===== src/rtl/sync1100_tx.sv =====
// sync1100_tx: serial frame transmitter.
// Each accepted word goes out as the sync word 1100, then the payload MSB
// first, an optional even-parity bit, then GAP_BITS forced-0 guard bits.
// The line x, sof and done are registered and loaded from the next-state
// values, so they line up with the state the FSM is about to enter.
// Optional feature: define SYNC1100_TX_PARITY_EN to insert the parity bit.
module sync1100_tx #(
    parameter int DATA_W   = 8,
    parameter int GAP_BITS = 2
) (
    input  logic              clk,
    input  logic              rst,
    input  logic [DATA_W-1:0] din,
    input  logic              valid,
    output logic              ready,
    output logic              x,
    output logic              sof,
    output logic              done
);

    localparam int BW = $clog2(DATA_W) + 1;
    localparam logic [BW-1:0] DATA_LAST = BW'(DATA_W - 1);
    localparam logic [3:0]    GAP_LAST  = 4'((GAP_BITS > 0) ? GAP_BITS - 1 : 0);

    localparam logic [2:0] IDLE = 3'd0;
    localparam logic [2:0] SYNC = 3'd1;
    localparam logic [2:0] DATA = 3'd2;
    localparam logic [2:0] GAP  = 3'd4;
`ifdef SYNC1100_TX_PARITY_EN
    localparam logic [2:0] PAR  = 3'd3;
    localparam logic [2:0] AFTER_DATA = PAR;
    localparam logic [2:0] AFTER_PAR  = (GAP_BITS > 0) ? GAP : IDLE;
`else
    localparam logic [2:0] AFTER_DATA = (GAP_BITS > 0) ? GAP : IDLE;
`endif

    logic [2:0]        state, state_n;
    logic [1:0]        scnt, scnt_n;
    logic [BW-1:0]     bcnt, bcnt_n;
    logic [3:0]        gcnt, gcnt_n;
    logic [DATA_W-1:0] shreg, shreg_n;
`ifdef SYNC1100_TX_PARITY_EN
    logic              par, par_n;
`endif
    logic              x_n, sof_n, done_n;

    // Requests are only taken while idle; valid is otherwise ignored.
    assign ready = (state == IDLE);

    // State, counter and payload registers.
    always_ff @(posedge clk or posedge rst) begin
        if (rst) begin
            state <= IDLE;
            scnt  <= '0;
            bcnt  <= '0;
            gcnt  <= '0;
            shreg <= '0;
`ifdef SYNC1100_TX_PARITY_EN
            par   <= 1'b0;
`endif
        end else begin
            state <= state_n;
            scnt  <= scnt_n;
            bcnt  <= bcnt_n;
            gcnt  <= gcnt_n;
            shreg <= shreg_n;
`ifdef SYNC1100_TX_PARITY_EN
            par   <= par_n;
`endif
        end
    end

    // Next-state and counter sequencing; unused encodings fall back to IDLE.
    always_comb begin
        state_n = state;
        scnt_n  = scnt;
        bcnt_n  = bcnt;
        gcnt_n  = gcnt;
        shreg_n = shreg;
`ifdef SYNC1100_TX_PARITY_EN
        par_n   = par;
`endif
        case (state)
            IDLE: begin
                if (valid) begin
                    state_n = SYNC;
                    scnt_n  = '0;
                    bcnt_n  = '0;
                    gcnt_n  = '0;
                    shreg_n = din;
`ifdef SYNC1100_TX_PARITY_EN
                    par_n   = ^din;
`endif
                end
            end
            SYNC: begin
                scnt_n = scnt + 1'b1;
                if (scnt == 2'd3) begin
                    state_n = DATA;
                    bcnt_n  = '0;
                end
            end
            DATA: begin
                if (bcnt == DATA_LAST) begin
                    state_n = AFTER_DATA;
                    gcnt_n  = '0;
                end else begin
                    bcnt_n  = bcnt + 1'b1;
                    shreg_n = shreg << 1;
                end
            end
`ifdef SYNC1100_TX_PARITY_EN
            PAR: begin
                state_n = AFTER_PAR;
                gcnt_n  = '0;
            end
`endif
            GAP: begin
                if (gcnt == GAP_LAST) begin
                    state_n = IDLE;
                end else begin
                    gcnt_n = gcnt + 1'b1;
                end
            end
            default: state_n = IDLE;
        endcase
    end

    // Line value and strobes for the cycle the FSM is entering.
    always_comb begin
        x_n    = 1'b0;
        sof_n  = 1'b0;
        done_n = 1'b0;
        case (state_n)
            SYNC: begin
                x_n   = ~scnt_n[1];
                sof_n = (scnt_n == 2'd0);
            end
            DATA: begin
                x_n    = shreg_n[DATA_W-1];
                done_n = (AFTER_DATA == IDLE) && (bcnt_n == DATA_LAST);
            end
`ifdef SYNC1100_TX_PARITY_EN
            PAR: begin
                x_n    = par_n;
                done_n = (AFTER_PAR == IDLE);
            end
`endif
            GAP: begin
                done_n = (gcnt_n == GAP_LAST);
            end
            default: begin
                x_n    = 1'b0;
                sof_n  = 1'b0;
                done_n = 1'b0;
            end
        endcase
    end

    // Registered serial line and frame strobes.
    always_ff @(posedge clk or posedge rst) begin
        if (rst) begin
            x    <= 1'b0;
            sof  <= 1'b0;
            done <= 1'b0;
        end else begin
            x    <= x_n;
            sof  <= sof_n;
            done <= done_n;
        end
    end

endmodule


===== config.mk =====
export PLATFORM = ihp-sg13g2
export DESIGN_NAME = sync1100_tx
export DESIGN_NICKNAME = d
export VERILOG_FILES = /design/src/rtl/sync1100_tx.sv
export SDC_FILE = /design/constraint.sdc
export NUM_CORES = 1
export LEC_CHECK = 0
export ABC_CLOCK_PERIOD_IN_PS = 1400
export BUFFER_PORTS_ARGS = -buffer_cell sg13g2_buf_2
export CAP_MARGIN = 10
export CORE_MARGIN = 20
export CORE_UTILIZATION = 56
export CTS_CLUSTER_DIAMETER = 40
export DETAILED_ROUTE_END_ITERATION = 10
export PLACE_DENSITY = 0.79
export SLEW_MARGIN = 20
export SYNTH_ARGS = -nofsm -noshare
export SYNTH_HDL_FRONTEND = slang
export SYNTH_SLANG_ARGS = --single-unit

===== constraint.sdc =====
create_clock -name clk -period 1.4 [get_ports clk]
set_clock_uncertainty 0.2 [all_clocks]
set_input_delay 0.21 -clock clk [delete_from_list [all_inputs] [get_ports clk]]
set_output_delay 0.21 -clock clk [all_outputs]
set_load 0.1 [all_outputs]

After elaboration in Yosys (flattened, before gate mapping). Cells that the tools add are included.

Bits in registers: 24. Latch bits: 0. Bits in writable memories: 0. ROM bits: 0. Bits of input ports: 11. Output and inout bits: 4. Word-level logic and storage cells: 53. Memories: 0.

Add/sub/neg operators: 3. Multiply operators: 0. Div/mod/pow operators: 0. Magnitude comparators: 0. Equality and inequality tests: 13. Shift operators: 0. Muxes and demuxes: 21. Bitwise gates (word level): 1. Reduce and logical (&&, ||, !) cells: 6.

Operators by type and width (count): 4-bit 2-to-1 mux (6); 4-bit one-hot mux with 3 select lines (2); 8-bit 2-to-1 mux (2); 8-bit one-hot mux with 2 select lines (1); 3-bit 2-to-1 mux (4); 3-bit one-hot mux with 4 select lines (1); 4-bit by 1-bit adder with 4-bit output, second input constant (2); 4-bit by 1-bit == test with 1-bit output, second input constant (2); 3-bit by 1-bit == test with 1-bit output, second input constant (2); 3-bit by 2-bit == test with 1-bit output, second input constant (2); 3-bit == test, second input constant (2); 2-bit inequality test, second input constant (3); 4-bit by 3-bit == test with 1-bit output, second input constant (1); 2-bit one-hot mux with 2 select lines (1); 4-bit AND reduction (1); 3-bit logical NOT (1); 3-bit AND reduction (1); 3-bit nonzero test (1); 2-bit by 1-bit adder with 2-bit output, second input constant (1); 2-bit == test, second input constant (1); 2-bit logical NOT (1); 1-bit 2-to-1 mux (2); 2-bit 2-to-1 mux (1); 1-bit one-hot mux with 2 select lines (1); other kinds (2) (2).

Logic depth before layout (Yosys ltp). Gate-level depths: netlist (run 1).

Depth after elaboration: 5. Gate-level depth with buffers: 8. Depth with buffers taken out: 5.

Least setup slack after synthesis (run 1). OpenSTA, ideal clock, no wires.

Kind: reg2reg. Start: reg state[0]. End: reg shreg[0]. Setup time: 118 ps. Arrival time: 1805 ps. Data required time: 1082 ps. Path slack: -723 ps. Stages on the path, launching flop included: 7. Buffers on the path: 2. Period minus slack after synthesis: 2123 ps. Path through: dfrbpq_1 -> buf_16 -> nor3_1 -> and2_1 -> buf_2 -> and2_1 -> a21o_1.

Cells in the longest elaborated chain, start to end: 3. Elaborated cells on any way between the ends: 7. Classes of those cells: eq/ne: 3; mux: 1; reduce/logical: 3.

Ends and longest elaborated chain: from (decl) (line 37) `logic [2:0] state, state_n;`; from (signal assigned) (line 62) `state <= state_n;`; 3-bit logical NOT *; net ready (line 15) `output logic ready,`; 2-bit inequality test (no line) or 2-bit nonzero test (tied branches); 3-bit AND reduction (no line); to (signal assigned) (line 66) `shreg <= shreg_n;`; to (decl) (line 41) `logic [DATA_W-1:0] shreg, shreg_n;`.

Mark *: on every way through the listed nets, which the timed path passes. The rest lies on a longest branch. A chain may end at the register's enable or synchronous reset.

Final worst setup path (run 1).
Start: reg bcnt[1]. End: reg bcnt[1].

Cells in the longest elaborated chain, start to end: 3. Elaborated cells on any way between the ends: 6. Classes of those cells: add/sub: 1; eq/ne: 2; mux: 2; reduce/logical: 1.

Ends and longest elaborated chain: from (decl) (line 39) `logic [BW-1:0] bcnt, bcnt_n;`; from (signal assigned) (line 64) `bcnt <= bcnt_n;`; 4-bit by 1-bit adder with 4-bit output or 4-bit by 3-bit == test with 1-bit output (tied branches) (line 108, 104); 4-bit 2-to-1 mux or 2-bit inequality test (tied branches); 4-bit one-hot mux with 3 select lines or 4-bit AND reduction (tied branches).

Several ways; a longest one is shown, not always the timed one. The select of a mux whose other input is x is not followed.

==> metrics.txt, run 1 <==
vias 1002; sw frac 29.5%; I/O Buffers 14; total number of tap cells 0; power after layout 2120 µW; Power per Cell Area 864 nW/µm²; sequential power share 61.8%; commonest non-fill, non-tap cell in the layout nand2_1; Skew-Pair Late Insertion Delay 0.20 ns; NetSw 627 µW; register-to-register setup slack 0.11 ns; worst-case headroom to the max-slew limit 89.3%; Metal4 Wirelength 123 µm; Mapped Area 2220 µm²; fin crit share 91.8%; Max Cap Viol 0; Synth top area share 52.9%; distinct cell type count after synthesis 25; first drt pass iteration count 4; DRT iter0 DRCs 64; drt total wl 3530 µm; largest net degree at the start of global routing 9; Slew @ Worst Pin 0.268 ns; setup TNS 0 ns; Worst Path Required 1.27 ns; pins over their fanout limit 0; wire length per cell 22.1 µm; dominant cell type by area after synthesis dfrbpq_1; count of final hold-check violations 0; Avg Cell Area, Syn 17.1 µm²; Worst R2R Path Depth 5; RePlAce Congestion 0.497; I/O pins 15; f_max 778 MHz; drc violations 0; Die ar. 10600 µm²; combinational share of power 27.1%; FP Rows 15; Net Count, Synth 141; critical path arrival 1.15 ns; Clk pwr share 11.1%; DIE HEIGHT 103 µm; Core Area 3540 µm²; worst r2r src bcnt[1]$_DFFE_PP0P_; CTS tree built; gr ovfl total 0; Initial Utilization 62.9%; Setup crit start kind register; die width 103 µm; hold slack 0.0180 ns; YS warnings 1; clk buf depth 2; Synth-to-Final Area Change 10.4%; RSZ-0062 raised after global routing no; initial antenna violation count 0; GRT Resource Usage Total 5.00%; layout cell share with drive strength beyond 1 18.8%; H-tree Lvls 2; status finished clean; dominant synthesized flop cell dfrbpq_1; worst hold stages 3; total CTS buffers 5; hold endpoint shreg[4]$_DFFE_PP0P_; Max VDD drop 6500 µV; synth top area cells dfrbpq_1, nand2_1, o21ai_1, a22oi_1, buf_16; clock slew at reported path FFs 0.07 ns; Synth Register Bits 24; static leakage 0.0819 µW; Final nets 170; cell-internal power 1500 µW; Setup Viol. Count Final 0; register area share after synthesis 52.9%; critical-path maximum fanout 6; Worst Setup End Kind register; Post-DP HPWL 2670 µm; Mapped Cells 130; vias in the first global route 972; worst hold path startpoint din[4]; commonest cells after routing, fill and taps aside nand2_1, dfrbpq_1, buf_2, o21ai_1, buf_1; WS Path Type register to register; Worst R2R End bcnt[1]$_DFFE_PP0P_; via/cell ratio 6.26; Routed Antenna Nets 0; Final min period 1.29 ns; DP Worst Slack 0.113 ns; Metal2 WL 1910 µm; min-delay worst type input pin to register; final slew viol count 0; Final WS setup 0.115 ns; n_diodes 0; clock sink count 24; DR WL Metal3 1500 µm; CTS root buffer buf_2; first-pass GRT wire length 5860 µm; postcts setup bufs 0
## power groups by stage
stage	Combinational, µW	Sequential [µW]	Clock (µW)
CTS	564	1310	242
floorplan	426	1380	0
finish	576	1310	235
global placement	540	1320	0
global route	640	1330	273
detailed placement	561	1330	0
## routing by layer
| metal | part of all wire [%] | GRT usage, % |
|---|---|---|
| Metal4 | 3.5 | 0 |
| Metal3 | 42 | 7.39 |
| Metal5 | 0 | 0 |
| Metal2 | 54 | 13.4 |
## cells by family (layout without fill, tap and decap cells)
group	Yosys count	after routing	share of synthesized area (%)
muxes	1	1	0.816
AOI/OAI and AO/OA	36	36	17.3
buffers and inverters	12	42	7.02
DFF	24	24	52.9
and+or+nand+nor	57	57	22.0
## state kept, by name, indices dropped and copies added (netlist names)
| signal | count |
|---|---|
| shreg | 8 |
| x | 1 |
| scnt | 2 |
| sof | 1 |
| bcnt | 4 |
| done | 1 |
| state | 3 |
| gcnt | 4 |
## stage by stage
| step | cell area (µm²) | utilization, % | std cells |
|---|---|---|---|
| 2_1_floorplan | 2240 | - | 130 |
| 3_3_place_gp | 2300 | 65.1 | 147 |
| 3_5_place_dp | 2300 | 65.1 | 147 |
| 4_1_cts | 2370 | 67.0 | 155 |
| 5_1_grt | 2460 | 69.4 | 160 |
| 6_report | 2460 | 69.4 | 160 |
## layout make-up
| class | count | area (µm²) |
|---|---|---|
| flip-flops and latches | 24 | 1180 |
| fillers | 166 | 1080 |
| multi-input cells | 94 | 905 |
| repair buffers | 27 | 267 |
| clock buffers | 8 | 67.1 |
| inverters | 7 | 38.1 |
## cells in the mapped netlist (2+ instances only)
cell       n
a21o_1     4
a21oi_1    6
a21oi_2    3
a221oi_1   2
a22oi_1    9
and2_1     6
buf_16     2
buf_2      3
dfrbpq_1  24
inv_1      7
nand2_1   25
nand2b_1   4
nand3_1    4
nand4_1    3
nor2_1     6
nor2_2     2
o21ai_1   12
## how the worst max path moves through the flow
stage,from,end,slack [ns],cells past startpoint
2_1_floorplan,state[2]$_DFF_PP0_,shreg[0]$_DFFE_PP0P_,-0.19,6
3_3_place_gp,bcnt[0]$_DFFE_PP0P_,done$_DFF_PP0_,0.15,5
3_5_place_dp,bcnt[0]$_DFFE_PP0P_,done$_DFF_PP0_,0.11,5
4_1_cts,bcnt[0]$_DFFE_PP0P_,done$_DFF_PP0_,0.1,5
5_1_grt,bcnt[0]$_DFFE_PP0P_,done$_DFF_PP0_,0.01,5
6_report,bcnt[1]$_DFFE_PP0P_,bcnt[1]$_DFFE_PP0P_,0.11,5
## timing repair
action                                  CTS  global route
endpoints found under the setup margin    0             5
hold buffers                              0             5
resized for setup                         0             1
endpoints found under the hold margin     0             5
## worst max-delay path: stages (launching register included)
cell and delay, ns:
dfrbpq_1 0.25, and3_1 0.16, nand2_1 0.10, a221oi_1 0.28, o21ai_1 0.12, o21ai_1 0.06
(Power assumes the default switching activity.)
==> run 2, diff against run 1 <==
--- a/config.mk
+++ b/config.mk
@@ -6,7 +6,7 @@
 export NUM_CORES = 1
 export LEC_CHECK = 0
 export ABC_CLOCK_PERIOD_IN_PS = 1400
-export BUFFER_PORTS_ARGS = -buffer_cell sg13g2_buf_2
+export BUFFER_PORTS_ARGS = -buffer_cell sg13g2_buf_4
 export CAP_MARGIN = 10
 export CORE_MARGIN = 20
 export CORE_UTILIZATION = 56
==> run 2 against run 1 <==
Cell count is 1.3% lower. Via count is 1.1% higher. Largest cell class unchanged. Global-route usage is 0.19 points higher. Wire length is 0.79% higher. Count of clock-buffer cells in the layout is 1 lower. Critical path type unchanged.
==> metrics.txt, run 2 (same netlist as run 1, synthesis figures left out) <==
status finished clean; Setup crit start kind register; RSZ-0062 raised after global routing no; clock slew at reported path FFs 0.07 ns (about the same); final slew viol count 0 (unchanged); Initial Utilization 62.9% (unchanged); vias 1013 (+1.1%); clk buf depth 2 (unchanged); Final nets 169 (-0.59%); layout cell share with drive strength beyond 1 19.0% (+0.24 points); worst hold path startpoint din[3]; total CTS buffers 5 (unchanged); Synth-to-Final Area Change 12.2%; Largest regs shreg: 8 flops, bcnt: 4 flops, gcnt: 4 flops; fin crit share 93.1% (+1.3 points); Core Area 3540 µm² (unchanged); Area after DPL 2380 µm² (+3.3%); drc violations 0 (unchanged); wire length per cell 22.5 µm (+2.1%); largest register by flop count shreg; RePlAce Congestion 0.503 (+1.0%); Worst R2R End done$_DFF_PP0_; Max VDD drop 10500 µV (+62%); Setup Viol. Count Final 0 (unchanged); clock sink count 24 (unchanged); Final min period 1.30 ns (+0.0179 ns); register-to-register setup slack 0.1 ns (-0.02 ns); Post-DP HPWL 2830 µm (+6.0%); Routed Antenna Nets 0 (unchanged); die width 103 µm (unchanged); CTS root buffer buf_2; FP Rows 15 (unchanged); Max Cap Viol 0 (unchanged); drt total wl 3560 µm (+0.79%); n_diodes 0 (unchanged); static leakage 0.0794 µW (-3.1%); I/O pins 15 (unchanged); commonest cells after routing, fill and taps aside nand2_1, dfrbpq_1, buf_4, o21ai_1, buf_1; worst-case headroom to the max-slew limit 87.7% (-1.6 points); I/O Buffers 14 (unchanged); Skew-Pair Late Insertion Delay 0.20 ns (about the same); Worst Setup End Kind register; DRT iter0 DRCs 77 (+20%); hold endpoint shreg[3]$_DFFE_PP0P_; worst hold stages 3 (unchanged); GRT Resource Usage Total 5.20% (+0.19 points); CTS tree built; first-pass GRT wire length 5980 µm (+2.0%); power after layout 2130 µW (+0.43%); gr ovfl total 0 (unchanged); Layout fillers 172 (+3.6%); finished layout cell area 2500 µm² (+1.6%); Worst R2R Path Depth 5 (unchanged); WS Path Type register to register; count of final hold-check violations 0 (unchanged); pins over their fanout limit 0 (unchanged); f_max 767 MHz (-1.4%); largest net degree at the start of global routing 9 (unchanged); critical-path maximum fanout 7 (+1); H-tree Lvls 2 (unchanged); total number of tap cells 0 (unchanged); vias in the first global route 1012 (+4.1%); worst r2r src bcnt[0]$_DFFE_PP0P_; Critical Path, Cell by Cell and3_1, nand4_1, and2_2, a21oi_2, and4_1; min-delay worst type input pin to register; DIE HEIGHT 103 µm (unchanged); first drt pass iteration count 4 (unchanged); commonest non-fill, non-tap cell in the layout nand2_1; max reg flops 8 (unchanged); initial antenna violation count 0 (unchanged); Worst Path Required 1.29 ns (+0.02 ns); critical path arrival 1.19 ns (+0.04 ns); via/cell ratio 6.41 (+2.4%); Slew @ Worst Pin 0.309 ns (+0.0406 ns); critical-path cell with the highest stage delay dfrbpq_1; crit-path max cell delay 0.25 ns (-0.03 ns); Power per Cell Area 854 nW/µm² (-1.2%); Die ar. 10600 µm² (unchanged)
-- run 2: changes by cell type in the layout (fill, tap and decap cells not counted), sizes merged --
cell,before,now
dlygate4sd3,5,3
-- run 2: worst max path at each step --
stage                        startpoint                    to  slack [ns]  depth (start not counted)
global route        bcnt[0]$_DFFE_PP0P_        done$_DFF_PP0_        0.01                          5
CTS                 bcnt[1]$_DFFE_PP0P_        done$_DFF_PP0_        0.09                          5
floorplan            state[2]$_DFF_PP0_  shreg[0]$_DFFE_PP0P_       -0.19                          6
finish              bcnt[0]$_DFFE_PP0P_        done$_DFF_PP0_         0.1                          5
global placement    bcnt[0]$_DFFE_PP0P_        done$_DFF_PP0_        0.15                          5
detailed placement  bcnt[0]$_DFFE_PP0P_        done$_DFF_PP0_        0.11                          5
-- run 2: critical path, delay by kind of cell (launching register included) --
| kind | cells | cell delay, ns |
|---|---|---|
| compound gates | 1 | 0.09 |
| flops | 1 | 0.25 |
| simple gates | 4 | 0.66 |
-- run 2: power breakdown --
part,switching (µW),internal (µW)
logic,378,211
clock network,134,87.3
registers,112,1210
total,624,1510
-- run 2: repair_timing --
item,CTS,global route
resized for setup,0,1
endpoints found under the setup margin,0,4
hold buffers,2,1
setup buffers,0,1
endpoints found under the hold margin,2,1
-- run 2: layout make-up --
class | count | area, µm² | share of cell area [%]
Multi-Input combinational cell | 94 | 900 | 36.0
Sequential cell | 24 | 1180 | 47.3
Timing Repair Buffer | 26 | 318 | 12.7
Inverter | 7 | 38.1 | 1.53
Clock buffer | 7 | 59.9 | 2.40
-- run 2: metal layers --
metal	vias to the layer above	wire [µm]	track usage [%]
Metal5	-	0	0
Metal2	462	1920	13.3
Metal1	524	-	-
Metal4	0	115	0
Metal3	27	1520	8.17
-- run 2: stage by stage --
stage	TNS, ns	utilization, %	hold slack [ns]	cells	setup slack, ns
finish	0	70.6	0.0183	158	0.0970
global route	0	70.6	0.00525	158	0.0113
CTS	0	69.8	0.00195	156	0.0855
detailed placement	0	67.2	0.0805	147	0.107
global placement	0	67.2	0.0746	147	0.149
floorplan	-2.01	-	0.0655	130	-0.191
==> run 3, diff against run 2 <==
--- a/config.mk
+++ b/config.mk
@@ -9,10 +9,11 @@
 export BUFFER_PORTS_ARGS = -buffer_cell sg13g2_buf_4
 export CAP_MARGIN = 10
 export CORE_MARGIN = 20
-export CORE_UTILIZATION = 56
+export CORE_UTILIZATION = 45
 export CTS_CLUSTER_DIAMETER = 40
 export DETAILED_ROUTE_END_ITERATION = 10
-export PLACE_DENSITY = 0.79
+export PLACE_DENSITY = 0.66
+export SETUP_SLACK_MARGIN = 0.05
 export SLEW_MARGIN = 20
 export SYNTH_ARGS = -nofsm -noshare
 export SYNTH_HDL_FRONTEND = slang
==> run 3 against run 2 <==
Sequential cell count stayed put. Global-route usage is 0.70 points lower. Via count is 1.9% lower. Critical endpoint is now bcnt[1]$_DFFE_PP0P_. Critical path depth is 1 higher. Combinational power is 6.6% higher. Wire length is 4.2% higher. Setup slack better by 0.0053 ns. Highest routed layer unchanged. Cell count is 1.9% higher.
==> metrics.txt, run 3 (same netlist as run 1, synthesis figures left out) <==
status finished clean; fin crit share 92.7% (-0.38 points); via/cell ratio 6.17 (-3.7%); RePlAce Congestion 0.492 (-2.0%); CTS tree built; setup TNS 0 ns (unchanged); worst hold stages 3 (unchanged); Final min period 1.30 ns (-0.00531 ns); critical path arrival 1.16 ns (-0.03 ns); vias 994 (-1.9%); register area 1180 µm² (+0.15%); wire length per cell 23.0 µm (+2.2%); die width 110 µm (+7.1%); Synth-to-Final Area Change 13.4%; clock slew at reported path FFs 0.05 ns (-0.02 ns); Max VDD drop 6960 µV (-34%); largest register by flop count shreg; clock sink count 24 (unchanged); gr ovfl total 0 (unchanged); Metal4 Wirelength 52 µm (-55%); n_diodes 0 (unchanged); Worst Path Required 1.26 ns (-0.03 ns); static leakage 0.133 µW (+68%); I/O pins 15 (unchanged); DRT iter0 DRCs 42 (-45%); final slew viol count 0 (unchanged); Layout fillers 264 (+53%); first-pass GRT wire length 6070 µm (+1.6%); first drt pass iteration count 4 (unchanged); Routed Antenna Nets 0 (unchanged); clk buf depth 2 (unchanged); Worst Setup End Kind register; count of final hold-check violations 0 (unchanged); Final Core Density 56.0% (-15 points); total CTS buffers 5 (unchanged); Setup crit start kind register; critical-path maximum fanout 5 (-2); GRT Resource Usage Total 4.50% (-0.70 points); FP Rows 17 (+2); min-delay worst type input pin to register; total number of tap cells 0 (unchanged); initial antenna violation count 0 (unchanged); Multi-input gate area 900 µm² (unchanged); Setup Viol. Count Final 0 (unchanged); CTS root buffer buf_4; Power per Cell Area 892 nW/µm² (+4.5%); commonest non-fill, non-tap cell in the layout nand2_1; Initial Utilization 49.4% (-13 points); Metal2 WL 2100 µm (+9.6%); commonest cells after routing, fill and taps aside nand2_1, dfrbpq_1, buf_4, buf_1, o21ai_1; layout cell share with drive strength beyond 1 19.9% (+0.89 points); Worst R2R Path Depth 6 (+1); Max Cap Viol 0 (unchanged); vias in the first global route 1016 (+0.40%); Largest regs shreg: 8 flops, bcnt: 4 flops, gcnt: 4 flops; Core Area 4500 µm² (+27%); Slew @ Worst Pin 0.337 ns (+0.0279 ns); count of hold-fix buffers inserted at cts 0 (-2); pins over their fanout limit 0 (unchanged); drt total wl 3710 µm (+4.2%); drc violations 0 (unchanged); power after layout 2250 µW (+5.5%); DR WL Metal3 1550 µm (+1.8%); WS Path Type register to register; max reg flops 8 (unchanged); I/O Buffers 14 (unchanged); largest net degree at the start of global routing 9 (unchanged); Post-DP HPWL 2760 µm (-2.5%); DIE HEIGHT 110 µm (+7.1%); f_max 771 MHz (+0.41%); RSZ-0062 raised after global routing no; Final nets 171 (+1.2%); H-tree Lvls 2 (unchanged); Die ar. 12200 µm² (+15%); Skew-Pair Late Insertion Delay 0.19 ns (about the same); worst-case headroom to the max-slew limit 86.6% (-1.1 points)
[run 3: changes by cell type in the layout (fill, tap and decap cells not counted)]
| cell | delta |
|---|---|
| buf_1 | +5 |
| buf_4 | +5 |
| buf_2 | -4 |
| dlygate4sd3_1 | -3 |
| dfrbpq_1 | -1 |
| dfrbpq_2 | +1 |
[run 3: final timing paths]
check,slack [ns],end,startpoint
max,0.10,bcnt[1]$_DFFE_PP0P_,state[0]$_DFF_PP0_
max reg2reg,0.10,bcnt[1]$_DFFE_PP0P_,state[0]$_DFF_PP0_
max in group asynchronous,0.63,bcnt[0]$_DFFE_PP0P_,rst
min reg2reg,0.09,shreg[5]$_DFFE_PP0P_,shreg[5]$_DFFE_PP0P_
min,0.02,shreg[5]$_DFFE_PP0P_,din[5]
min in group asynchronous,0.07,shreg[1]$_DFFE_PP0P_,rst
[run 3: metal layers]
| layer | vias to the layer above | share of wire [%] | GRT usage, % |
|---|---|---|---|
| Metal4 | 0 | 1.4 | 0 |
| Metal1 | 531 | - | - |
| Metal5 | - | 0 | 0 |
| Metal2 | 453 | 57 | 12.1 |
| Metal3 | 10 | 42 | 6.62 |
[run 3: layout make-up]
class                   count  share of cell area [%]
multi-input cells          94                    35.7
flip-flops and latches     24                    46.9
clock buffers               8                    3.74
inverters                   7                    1.51
repair buffers             28                    12.2
[run 3: critical path, stage by stage, from the launching register on]
cell      delay, ns
dfrbpq_2       0.23
buf_1          0.14
and3_2         0.17
a221oi_1       0.08
buf_2          0.11
o21ai_1        0.14
o21ai_1        0.10
[run 3: repair_timing]
action | in CTS | in global routing
setup endpoints to repair | 0 | 11
gates resized for setup | 0 | 2
setup buffers | 0 | 3
[run 3: metrics by stage]
stage | cell area [µm²] | hold WS, ns | instances | setup WS [ns]
after floorplan | 2240 | 0.0655 | 130 | -0.191
after global placement | 2400 | 0.0784 | 150 | 0.125
after detailed placement | 2400 | 0.0861 | 150 | 0.0919
after CTS | 2490 | 0.0181 | 158 | 0.0828
after global routing | 2520 | 0.0139 | 161 | 0.0571
final | 2520 | 0.0210 | 161 | 0.102
[run 3: where the power goes]
part           switching, µW  internal [µW]
Sequential               101           1220
Clock                    150            156
Combinational            400            229
Total                    650           1600
